## config.mk

```make
export PLATFORM = asap7
export DESIGN_NAME = hyperbus_cfg_seq
export DESIGN_NICKNAME = d
export VERILOG_FILES = /design/src/rtl/hyperbus_cfg_seq_pkg.sv /design/src/rtl/hyperbus_cfg_seq.sv
export SDC_FILE = /design/constraint.sdc
export NUM_CORES = 1
export LEC_CHECK = 0
export ABC_AREA = 1
export BUFFER_PORTS_ARGS = -buffer_cell BUFx2_ASAP7_75t_R
export CAP_MARGIN = 20
export CORE_MARGIN = 1
export CORE_UTILIZATION = 36
export CORNER = BC
export CTS_CLUSTER_SIZE = 30
export DETAILED_ROUTE_END_ITERATION = 8
export GPL_TIMING_DRIVEN = 0
export MAX_ROUTING_LAYER = M5
export PLACE_DENSITY = 0.79
export SLEW_MARGIN = 15
export SYNTH_ARGS = -nofsm -noshare
export SYNTH_HDL_FRONTEND = slang
export SYNTH_SLANG_ARGS = --single-unit
```

## constraint.sdc

```tcl
# times in ps, capacitances in fF
create_clock -name clk_i -period 180 [get_ports clk_i]
set_clock_uncertainty 10 [all_clocks]
set_input_delay 27 -clock clk_i [delete_from_list [all_inputs] [get_ports clk_i]]
set_output_delay 27 -clock clk_i [all_outputs]
set_load 2 [all_outputs]
```

## src/rtl/hyperbus_cfg_seq_pkg.sv

```systemverilog
// HyperBus boot configuration sequencer: shared types.
// State encoding, table entry bundle and a counter-width helper.
package hyperbus_cfg_seq_pkg;

    typedef enum logic [2:0] {
        ST_WAIT,
        ST_WR,
        ST_RD,
        ST_DONE,
        ST_FAIL
    } state_e;

    // Widest address/data a table entry can carry.
    localparam int unsigned CfgMaxWidth = 64;

    typedef struct packed {
        logic [CfgMaxWidth-1:0] addr;
        logic [CfgMaxWidth-1:0] data;
        logic [CfgMaxWidth-1:0] mask;
    } cfg_entry_t;

    // Bits needed to hold 0..n-1, never less than one.
    function automatic int unsigned cnt_width(input int unsigned n);
        if (n > 1) return $clog2(n);
        return 1;
    endfunction

endpackage

```

## src/rtl/hyperbus_cfg_seq.sv

```systemverilog
// HyperBus boot configuration sequencer.
// After reset and a start delay it writes (and optionally reads back)
// a register table on the mst_* reg port, then passes the upstream
// slv_* reg master straight through to mst_*.
// Ports: clk_i/rst_i (sync, active high), start_i re-run pulse,
// busy_o/done_o/error_o/err_idx_o status, slv_req_*/slv_rsp_* upstream
// reg bus, mst_req_*/mst_rsp_* downstream reg bus.
module hyperbus_cfg_seq
    import hyperbus_cfg_seq_pkg::*;
#(
    parameter int unsigned NumEntries   = 4,
    parameter int unsigned RegAddrWidth = 32,
    parameter int unsigned RegDataWidth = 32,
    parameter logic [NumEntries-1:0][RegAddrWidth-1:0] CfgAddr = '0,
    parameter logic [NumEntries-1:0][RegDataWidth-1:0] CfgData = '0,
    parameter logic [NumEntries-1:0][RegDataWidth-1:0] CfgMask = '1,
    parameter bit          VerifyEn     = 1'b1,
    parameter int unsigned MaxRetries   = 2,
    parameter int unsigned StartDelay   = 64,
    localparam int unsigned IdxW  = cnt_width(NumEntries),
    localparam int unsigned StrbW = RegDataWidth / 8
) (
    input  logic                    clk_i,
    input  logic                    rst_i,
    input  logic                    start_i,
    output logic                    busy_o,
    output logic                    done_o,
    output logic                    error_o,
    output logic [IdxW-1:0]         err_idx_o,
    input  logic [RegAddrWidth-1:0] slv_req_addr_i,
    input  logic                    slv_req_write_i,
    input  logic [RegDataWidth-1:0] slv_req_wdata_i,
    input  logic [StrbW-1:0]        slv_req_wstrb_i,
    input  logic                    slv_req_valid_i,
    output logic [RegDataWidth-1:0] slv_rsp_rdata_o,
    output logic                    slv_rsp_ready_o,
    output logic                    slv_rsp_error_o,
    output logic [RegAddrWidth-1:0] mst_req_addr_o,
    output logic                    mst_req_write_o,
    output logic [RegDataWidth-1:0] mst_req_wdata_o,
    output logic [StrbW-1:0]        mst_req_wstrb_o,
    output logic                    mst_req_valid_o,
    input  logic [RegDataWidth-1:0] mst_rsp_rdata_i,
    input  logic                    mst_rsp_ready_i,
    input  logic                    mst_rsp_error_i
);

    localparam int unsigned DlyW   = cnt_width(StartDelay + 1);
    localparam int unsigned RetryW = cnt_width(MaxRetries + 1);

    state_e            state_q, state_d;
    logic [IdxW-1:0]   idx_q, idx_d;
    logic [RetryW-1:0] retry_q, retry_d;
    logic [DlyW-1:0]   dly_q, dly_d;
    logic [IdxW-1:0]   err_idx_q, err_idx_d;
    // Set for one cycle after each accepted request so valid drops.
    logic              gap_q, gap_d;

    cfg_entry_t ent;
    logic       seq_busy;
    logic       seq_valid;
    logic       hs;
    logic       mismatch;
    logic       do_retry;
    logic       do_next;
    logic       unused_ent;

    always_comb begin
        ent.addr = 64'(CfgAddr[idx_q]);
        ent.data = 64'(CfgData[idx_q]);
        ent.mask = 64'(CfgMask[idx_q]);
    end

    assign unused_ent = ^ent;

    assign seq_busy  = (state_q == ST_WAIT) ||
                       (state_q == ST_WR) ||
                       (state_q == ST_RD);
    assign seq_valid = ((state_q == ST_WR) || (state_q == ST_RD)) &&
                       !gap_q;
    assign hs        = seq_valid && mst_rsp_ready_i;
    assign mismatch  = |((mst_rsp_rdata_i ^ ent.data[RegDataWidth-1:0]) &
                         ent.mask[RegDataWidth-1:0]);

    always_comb begin
        state_d   = state_q;
        idx_d     = idx_q;
        retry_d   = retry_q;
        dly_d     = dly_q;
        err_idx_d = err_idx_q;
        gap_d     = 1'b0;
        do_retry  = 1'b0;
        do_next   = 1'b0;

        unique case (state_q)
            ST_WAIT: begin
                if (dly_q == DlyW'(StartDelay)) state_d = ST_WR;
                else dly_d = dly_q + 1'b1;
            end
            ST_WR: begin
                if (hs) begin
                    gap_d = 1'b1;
                    if (mst_rsp_error_i) do_retry = 1'b1;
                    else if (VerifyEn) state_d = ST_RD;
                    else do_next = 1'b1;
                end
            end
            ST_RD: begin
                if (hs) begin
                    gap_d = 1'b1;
                    if (mst_rsp_error_i || mismatch) do_retry = 1'b1;
                    else do_next = 1'b1;
                end
            end
            ST_DONE, ST_FAIL: begin
                // Never cut an upstream transfer that is in flight.
                if (start_i && !slv_req_valid_i) begin
                    state_d   = ST_WR;
                    idx_d     = '0;
                    retry_d   = '0;
                    err_idx_d = '0;
                end
            end
            default: state_d = ST_WAIT;
        endcase

        if (do_retry) begin
            if (retry_q < RetryW'(MaxRetries)) begin
                retry_d = retry_q + 1'b1;
                state_d = ST_WR;
            end else begin
                state_d   = ST_FAIL;
                err_idx_d = idx_q;
            end
        end

        if (do_next) begin
            retry_d = '0;
            if (idx_q == IdxW'(NumEntries - 1)) begin
                state_d = ST_DONE;
            end else begin
                idx_d   = idx_q + 1'b1;
                state_d = ST_WR;
            end
        end
    end

    always_ff @(posedge clk_i) begin
        if (rst_i) begin
            state_q   <= ST_WAIT;
            idx_q     <= '0;
            retry_q   <= '0;
            dly_q     <= '0;
            err_idx_q <= '0;
            gap_q     <= 1'b0;
        end else begin
            state_q   <= state_d;
            idx_q     <= idx_d;
            retry_q   <= retry_d;
            dly_q     <= dly_d;
            err_idx_q <= err_idx_d;
            gap_q     <= gap_d;
        end
    end

    assign busy_o    = seq_busy;
    assign done_o    = (state_q == ST_DONE);
    assign error_o   = (state_q == ST_FAIL);
    assign err_idx_o = err_idx_q;

    // Sequencer owns the bus while busy; otherwise a zero-latency wire.
    always_comb begin
        if (seq_busy) begin
            mst_req_addr_o  = ent.addr[RegAddrWidth-1:0];
            mst_req_write_o = (state_q == ST_WR);
            mst_req_wdata_o = ent.data[RegDataWidth-1:0];
            mst_req_wstrb_o = '1;
            mst_req_valid_o = seq_valid;
            slv_rsp_rdata_o = '0;
            slv_rsp_ready_o = 1'b0;
            slv_rsp_error_o = 1'b0;
        end else begin
            mst_req_addr_o  = slv_req_addr_i;
            mst_req_write_o = slv_req_write_i;
            mst_req_wdata_o = slv_req_wdata_i;
            mst_req_wstrb_o = slv_req_wstrb_i;
            mst_req_valid_o = slv_req_valid_i;
            slv_rsp_rdata_o = mst_rsp_rdata_i;
            slv_rsp_ready_o = mst_rsp_ready_i;
            slv_rsp_error_o = mst_rsp_error_i;
        end
    end

endmodule

```

==> results of run 1 <==
[worst max-delay path by stage]
stage | from | to | slack (ps) | cells after the start
2_1_floorplan | state_q[0] | retry_q[0] | -9 | 9
3_3_place_gp | state_q[1] | slv_rsp_rdata_o[6] | -35 | 7
3_5_place_dp | state_q[1] | mst_req_wdata_o[13] | -37 | 7
4_1_cts | state_q[1] | slv_rsp_rdata_o[16] | -37 | 7
5_1_grt | state_q[1] | mst_req_wdata_o[16] | -43 | 7
6_report | state_q[1] | mst_req_wdata_o[24] | -37 | 7
[layer usage]
layer	vias up	routed length, µm	global-route usage (%)
M1	1349	-	-
M2	1603	354	19.9
M3	285	545	24.0
M4	134	152	4.86
M5	0	118	5.84
M6	0	0	-
M7	-	0	-
[area by class of cell]
| type | count | area [µm²] | area share [%] |
|---|---|---|---|
| Multi-Input combinational cell | 225 | 24.0 | 42.9 |
| Inverter | 26 | 1.31 | 2.34 |
| Timing Repair Buffer | 237 | 21.2 | 37.8 |
| Clock buffer | 4 | 0.292 | 0.520 |
| Tap cell | 66 | 1.92 | 3.43 |
| Buffer | 15 | 2.27 | 4.06 |
| Sequential cell | 17 | 4.99 | 8.90 |
[cells by family after synthesis]
group | Yosys count
AND/OR/NAND/NOR | 184
buffers and inverters | 41
AO/OA/AOI/OAI | 40
flip-flops | 17
XOR/XNOR | 1
[worst max-delay path: cells and delay by family, from the launching register on]
| family | cells | cell delay (ps) |
|---|---|---|
| buffers and inverters | 4 | 58 |
| flip-flops | 1 | 47 |
| AND/OR/NAND/NOR | 3 | 37 |
[repair_timing]
item                       4_1_cts  5_1_grt
pin swaps                        6        8
resized for setup              188       38
setup buffers                   12        9
cloned                           3        0
setup endpoints to repair      121      123
[cell usage in the layout, fill, tap and decap left out, types with 3 or more instances in the layout]
master / count
AND2x2: 84
AND2x4: 20
AND3x1: 6
AO21x1: 8
AOI21x1: 13
BUFx12f: 4
BUFx2: 118
BUFx3: 93
BUFx6f: 41
DFFHQNx1: 15
INVx1: 19
INVx2: 5
NAND2x1: 19
NAND2x2: 8
NAND3x2: 4
NOR2x1: 31
NOR2x2: 3
OA21x2: 7
OAI21x1: 8
[state kept, by name (all words and copies together), names as in the netlist]
register and count:
gap_q 1, retry_q 2, err_idx_o 2, state_q 3, dly_q 7, idx_q 2
[power by group through the flow]
stage          Combinational [mW]  Clock (mW)  Sequential (mW)
2_1_floorplan               0.428           0            0.215
3_3_place_gp                0.596           0            0.218
3_5_place_dp                0.602           0            0.218
4_1_cts                     0.753      0.0766            0.206
5_1_grt                     0.892      0.0810            0.209
6_report                    0.860      0.0769            0.208
[per-stage QoR]
stage	cell area [µm²]	hold WS, ps	TNS, ps	power (mW)	setup WS [ps]
after detailed placement	47.1	38.7	-3352	0.820	-36.9
after global routing	56.0	2.07	-4595	1.18	-42.6
final	56.0	0.881	-3853	1.15	-36.6
after CTS	53.5	1.24	-3640	1.04	-37.1
after global placement	47.1	36.7	-3083	0.813	-34.6
after floorplan	29.6	29.9	-730	0.643	-9.46
==> results.md, run 1 <==
- Max Root-Sink Buffers: 2
- Post-synth top area share: between 30% and 40%
- Reg2reg start: state_q[0]
- Fillers: ~400
- Fin. max-slew vios: 0
- Fmax: around 4.6 GHz
- Final worst path period share: 120%
- Yosys reg bits: 17
- CTS sink count: 17
- Worst min path class: in -> reg
- CTS tree: done
- Dominant cell by count in the synthesized netlist: AND2x2
- Pre-antenna DRT Iters: 2
- # port buffers: 214
- Number of global-route vias before repair: about 3300
- Path depth of the worst reg2reg path: 11
- Share of cells above drive strength 1: roughly three quarters
- Clk pwr share: 6.7%
- Int Pwr: 0.676 mW
- Combinational power share: between 70% and 80%
- Clock latency on the worst-skew pair: between 30 and 40 ps
- Syn Nets: 390
- CTS root buffer: BUFx2
- Violated checks: negative setup slack
- Pleak: about 48 nW
- Largest net degree at the start of global routing: 11
- Die X: 11.0 µm
- RePlAce Congestion: ~0.56
- Clock Pin Slew Worst Setup and Hold Paths: ~23 ps
- Worst slew pin tran: ~75 ps
- Final WS setup: -36.6 ps
- Final #Nets: roughly 630
- Drt drc: 0
- Syn Area/Cell: approximately 0.10 µm²
- PD cells: just over 20000 nW/µm²
- Main combinational cell family by area after synthesis: simple AND/OR/NAND/NOR gates
- Final wirelength: approximately 1200 µm
- RSZ-0062 raised after global routing: yes
- WP data arrival: about 180 ps
- Placeable Area: between 70 and 80 µm²
- DRT iter0 DRCs: 36
- Hold Path Depth: 2
- CP max FO: 10
- Critical-path cell list: INVx2, NAND2x2, NAND2x2, BUFx6f, BUFx6f, AND2x2, BUFx3
- Worst R2R End: retry_q[1]
- Worst Hold Path EP: dly_q[6]
- Post-route ant nets: 0
- Slew HR: ~77%
- XOR/XNOR share of the synthesized area: less than 1%
- Diode count: 0
- Gr usage total: between 10 and 15%
- Synthesized area: about 29 µm²
- Synth Flop Type: DFFHQNx1
- Via count: approximately 3400
- Finish-stage setup viols: between 100 and 150
- Io pins: around 220
- Critical path launch point type: register
- Sequential power share: 18.1%
- Post-synth ARST share: 0%
- Via density: 5.71
- H-tree depth: 1
- Detailed placer's ending HPWL: around 950 µm
- YS warnings: 1
- Finished Core Util: between 70% and 80%
- Hold-fix buffers, CTS: 0
- Final std cells w/o fill: 590
- FP Rows: 33
- Synth top cells by count: AND2x2, NOR2x1, NAND2x1, INVx1, DFFHQNx1
- Max incr delay on CP: ~47 ps
- Hold Startpoint: rst_i
- Register area share after synthesis: between 10% and 20%
- Cell variety after synth: 29
- Post-Synthesis Cells: around 280
- Max-cap viol count: 0
- R2r setup slk: -32 ps
- Switching pwr: 0.469 mW
- Cell count after placement: between 500 and 600
- Final Hold Vio Count: 0
- CP Capture Type: output pin
- Initial core utilization: a little under two fifths
- Total grt overflow: 0
- Min Tclk post-route: approximately 220 ps
- CP required: between 100 and 150 ps
- Max VDD drop: 8.31 mV
- Biggest area consumer among synthesized cells: AND2x2
- CP Class: reg -> out
- Layout overhead on the synthesized area: 90.3%
- First-pass GRT wire length: about 1700 µm
- WL per Instance: 1.98 µm
- Die footprint: 122 µm²
- Post-synthesis adder-cell area fraction: 0%
- Simple-gate share of the synthesized area: between 50% and 60%
- Die height: around 11 µm
- CP max-delay cell: DFFHQNx2
- Status: complete, but fails checks
- Sw frac: 40.9%
- Dominant cells by area after synthesis: AND2x2, DFFHQNx1, NOR2x1
- Cts bufs inserted: 3
- Compound-gate portion of the synthesized area: 15.1%
No activity file was read; power rests on OpenSTA's default activity.
==> run 2: changes to the inputs <==
Settings changed: CTS_CLUSTER_DIAMETER from default to 20, MAX_ROUTING_LAYER M5 to default.
==> results.md, run 2 (synthesis results as in run 1) <==
- Max VDD drop: around 8.4 mV
- Storage cell area: between 4 and 5 µm²
- CTS root buffer: BUFx2
- Cts bufs inserted: 3
- Cell area after layout: 56.3 µm²
- H-tree depth: 1
- Violated checks: negative setup slack
- Reg2reg start: state_q[0]
- WL M4: around 140 µm
- WP data arrival: between 150 and 200 ps
- Worst min path class: in -> reg
- DRT iter0 DRCs: 11
- # port buffers: about 210
- Worst Path Buf+Inv: 4
- CP max FO: 10
- Fin. max-slew vios: 0
- Die footprint: 122 µm²
- Status: complete, but fails checks
- CP Class: reg -> out
- Fmax: between 4 and 5 GHz
- GR Util M3: roughly a quarter
- Via count: approximately 3400
- Diode count: 0
- Die height: 11.0 µm
- CTS sink count: 17
- Slew HR: 76.5%
- Pleak: around 48 nW
- Io pins: roughly 220
- Final worst path period share: 121%
- Path depth of the worst reg2reg path: 11
- Final WS setup: -37.1 ps
- Top Registers: dly_q x7, state_q x3
- Gr usage total: 11.2%
- Max-cap viol count: 0
- Busiest layer in global routing: M3
- Detailed placer's ending HPWL: between 900 and 1000 µm
- Final wirelength: about 1200 µm
- Number of global-route vias before repair: around 3300
- Share of cells above drive strength 1: 76.0%
- M4 GRT Util: between 4 and 5%
- Clock latency on the worst-skew pair: 33 ps
- Final Hold Vio Count: 0
- Final #Nets: approximately 630
- CP required: roughly 140 ps
- Placed Area: 47.1 µm²
- Die X: 11.0 µm
- Fillers: about 390
- Largest delay share family, worst path: buffers and inverters
- WL per Instance: ~2.0 µm
- Hold Path Depth: 2
- CTS tree: done
- Post-route ant nets: 0
- Max Root-Sink Buffers: 2
- Hold-fix buffers, CTS: 0
- Layout overhead on the synthesized area: 91.2%
- CP max-delay cell: DFFHQNx2
- Clock Pin Slew Worst Setup and Hold Paths: 22 ps
- Finished Core Util: a little over two thirds
- Pre-antenna DRT Iters: 2
- Via density: 5.67
- M2 GRT Util: ~20%
- Setup tns final: -3954 ps
- Drt drc: 0
- Initial core utilization: 36.9%
- Total grt overflow: 0
- First-pass GRT wire length: around 1700 µm
- Reg with most FFs: dly_q
- Worst Hold Path EP: dly_q[6]
- Critical path launch point type: register
- Footprint of the multi-input gates: between 20 and 25 µm²
- Min Tclk post-route: approximately 220 ps
- RePlAce Congestion: roughly 0.52
- R2r setup slk: -36 ps
- Worst R2R End: retry_q[1]
- Critical-path cell list: INVx3, NAND2x2, NAND2x2, BUFx6f, BUFx6f, AND2x2, BUFx3
- DRT M2 WL: around 360 µm
- Max incr delay on CP: approximately 50 ps
- Hold Startpoint: rst_i
- Placeable Area: roughly 80 µm²
- Max FFs per register: 7
- RSZ-0062 raised after global routing: yes
- FP Rows: 33
- CP Capture Type: output pin
- Largest net degree at the start of global routing: 11
- Worst slew pin tran: roughly 75 ps
- PD cells: slightly above 20000 nW/µm²
- Commonest non-fill, non-tap cells in the layout: BUFx2, BUFx3, AND2x2
- Finish-stage setup viols: about 120
- M3 WL post-DR: about 560 µm
- Most common cell after layout, fill and taps aside: BUFx2
run 2: cell types whose count changed in the layout (fill, tap and decap cells not counted):
cell    previous run  this run
BUFx3             93        94
BUFx6f            41        42
INVx2              5         4
INVx3              1         2
run 2: power breakdown:
part	internal [mW]	switching [mW]
combinational	0.475	0.397
clock	0.0297	0.0465
sequential	0.182	0.0270
total	0.687	0.470
run 2: stage by stage:
step / power (mW) / hold WS, ps / setup WS, ps / std cells
final: 1.16 / 0.903 / -37.1 / 592
after global routing: 1.19 / 1.62 / -42.9 / 592
after CTS: 1.04 / 1.25 / -37.0 / 582
after detailed placement: 0.820 / 38.7 / -36.8 / 563
after global placement: 0.813 / 36.7 / -34.5 / 563
after floorplan: 0.643 / 29.9 / -9.46 / 283
run 2: how the worst max path moves through the flow:
stage	cells past startpoint	to	start
after floorplan	9	retry_q[0]	state_q[0]
after global placement	7	slv_rsp_rdata_o[6]	state_q[1]
after detailed placement	7	mst_req_wdata_o[13]	state_q[1]
after CTS	7	slv_rsp_rdata_o[16]	state_q[1]
after global routing	7	mst_req_wdata_o[16]	state_q[1]
final	7	mst_req_wdata_o[24]	state_q[0]
run 2: timing repair:
action | CTS | global route
pin swaps | 6 | 11
setup buffers | 12 | 11
endpoints found under the setup margin | 121 | 123
gates resized for setup | 188 | 40
gates cloned | 3 | 0
run 2: layout make-up:
class / instances / area share (%)
Multi-Input combinational cell: 225 / 42.7
Clock buffer: 4 / 0.518
Buffer: 15 / 4.04
Sequential cell: 17 / 8.86
Tap cell: 66 / 3.42
Timing Repair Buffer: 239 / 38.1
Inverter: 26 / 2.36
run 2: per-layer routing:
layer	part of all wire [%]	up-vias
M4	12	128
M5	9.3	0
M7	0	-
M2	31	1599
M6	0	0
M3	48	273
M1	-	1354
==> run 3: changes to the inputs <==
--- a/config.mk
+++ b/config.mk
@@ -21,2 +21,3 @@
 export SYNTH_HDL_FRONTEND = slang
 export SYNTH_SLANG_ARGS = --single-unit
+export TNS_END_PERCENT = 20
==> constraint.sdc (replaced) <==
# times in ps, capacitances in fF
create_clock -name clk_i -period 180 [get_ports clk_i]
set_clock_uncertainty 10 [all_clocks]
set_input_delay 36 -clock clk_i [delete_from_list [all_inputs] [get_ports clk_i]]
set_output_delay 36 -clock clk_i [all_outputs]
set_load 2 [all_outputs]
==> results.md, run 3 (synthesis results as in run 1) <==
- Status: complete, but fails checks
- Violated checks: negative setup slack
- Int Pwr: 0.570 mW
- Clk pwr share: ~11%
- CP Capture Type: output pin
- DRT iter0 DRCs: 31
- Max VDD drop: 6.28 mV
- Worst slew pin tran: around 58 ps
- Most common cell after layout, fill and taps aside: BUFx2
- Setup tns final: -4758 ps
- Worst Path Buf+Inv: 4
- Pleak: roughly 40 nW
- Min Hold Slack: 10.1 ps
- Share of cells above drive strength 1: 73.4%
- Commonest non-fill, non-tap cells in the layout: BUFx2, AND2x2, BUFx3
- Via density: between 5 and 6
- FP Rows: 33
- Final worst path period share: 126%
- Largest delay share family, worst path: buffers and inverters
- Final #Nets: approximately 620
- Worst min path class: in -> reg
- Finish-stage setup viols: 120
- Sw frac: 42.1%
- Clock Pin Slew Worst Setup and Hold Paths: ~24 ps
- RSZ-0062 raised after global routing: yes
- Critical-path cell list: INVx3, NAND2x2, NAND2x2, BUFx6f, BUFx4f, AND2x2, BUFx2
- Min Tclk post-route: 226 ps
- Max Root-Sink Buffers: 2
- Initial core utilization: 36.9%
- CTS sink count: 17
- CP max FO: 10
- Post-route ant nets: 0
- Cell count after placement: around 560
- Fin. max-slew vios: 0
- Placed Area: 47.1 µm²
- Largest net degree at the start of global routing: 11
- Hold Startpoint: rst_i
- Die X: 11.0 µm
- Drt drc: 0
- Final Hold Vio Count: 0
- Sequential power share: 20.9%
- Pre-antenna DRT Iters: 3
- CP Class: reg -> out
- RePlAce Congestion: ~0.53
- Layout overhead on the synthesized area: 70.4%
- Slew HR: about four fifths
- Final wirelength: approximately 1100 µm
- Critical path launch point type: register
- Clock latency on the worst-skew pair: 33 ps
- Cell area after layout: ~50 µm²
- WP data arrival: ~180 ps
- Via count: 3162
- CTS tree: done
- Die height: between 10 and 15 µm
- Fmax: ~4.4 GHz
- Reg2reg start: state_q[0]
- Final std cells w/o fill: about 570
- Io pins: 216
- CTS root buffer: BUFx2
- Max-cap viol count: 0
- Final WS setup: -46.3 ps
- PD cells: between 15000 and 20000 nW/µm²
- H-tree depth: 1
- Cts bufs inserted: 3
- Pre-CTS worst setup slack: -35.2 ps
- Max incr delay on CP: 49 ps
- WL per Instance: 1.83 µm
- First-pass GRT wire length: roughly 1600 µm
- Most common cell on crit path: NAND2x2
- Switching pwr: around 0.42 mW
- Detailed placer's ending HPWL: 936 µm
- CP max-delay cell: DFFHQNx2
- Max FFs per register: 7
- Reg with most FFs: dly_q
- Critical path startpoint: state_q[0]
- Finished Core Util: between 60% and 70%
- Placeable Area: ~80 µm²
- Number of global-route vias before repair: approximately 3100
- Fillers: 451
- Diode count: 0
- Combinational power share: slightly below 70%
- Die footprint: 122 µm²
- # port buffers: between 200 and 250
- CP required: around 130 ps
- Hold-fix buffers, CTS: 0
- Gr usage total: 10.1%
- Total grt overflow: 0
- Total Power: roughly 0.99 mW
- Top Registers: dly_q x7, state_q x3
==> run 3: changes by cell type in the layout (fill, tap and decap cells not counted), moves of 3 or more <==
cell / delta
AND2x2: +19
AND2x4: -19
BUFx2: +46
BUFx3: -39
BUFx4f: +3
BUFx6f: -28
NAND2x1: +4
NAND2x2: -4
NAND3x1: +3
NAND3x2: -3
==> run 3: worst paths after layout <==
path / endpoint / slack (ps) / cells past startpoint
worst max register to register: dly_q[4] / -25 / 8
worst min register to register: dly_q[1] / 39 / 1
worst min-delay path: dly_q[6] / 10 / 2
worst max-delay path: mst_req_wdata_o[7] / -46 / 7
==> run 3: timing repair <==
| item | CTS | global route |
|---|---|---|
| setup endpoints to repair | 120 | 122 |
| pin swaps | 8 | 5 |
| gates cloned | 1 | 0 |
| setup buffers | 4 | 1 |
| resized for setup | 56 | 33 |
==> run 3: cell type report <==
type                    instances  area, µm²  share of cell area [%]
plain buffers                  15       2.11                    4.21
clock buffers                   4      0.452                   0.901
inverters                      26       1.25                    2.50
multi-input cells             225       22.1                    44.0
flip-flops and latches         17       4.99                    9.94
well taps                      66       1.92                    3.84
repair buffers                220       17.4                    34.6
==> run 3: per-layer routing <==
| metal | GRT usage [%] | wire, µm | part of all wire, % |
|---|---|---|---|
| M2 | 19.9 | 349 | 33 |
| M3 | 19.9 | 454 | 43 |
| M4 | 4.27 | 129 | 12 |
| M5 | 5.60 | 116 | 11 |
| M6 | 0 | 0 | 0 |
| M7 | 0 | 0 | 0 |
==> run 3: power groups by stage <==
stage                     clock, mW  sequential, mW  combinational [mW]
after floorplan                   0           0.215               0.426
final                         0.108           0.206               0.671
after global placement            0           0.218               0.596
after global routing          0.113           0.208               0.700
after detailed placement          0           0.218               0.601
after CTS                     0.108           0.206               0.655
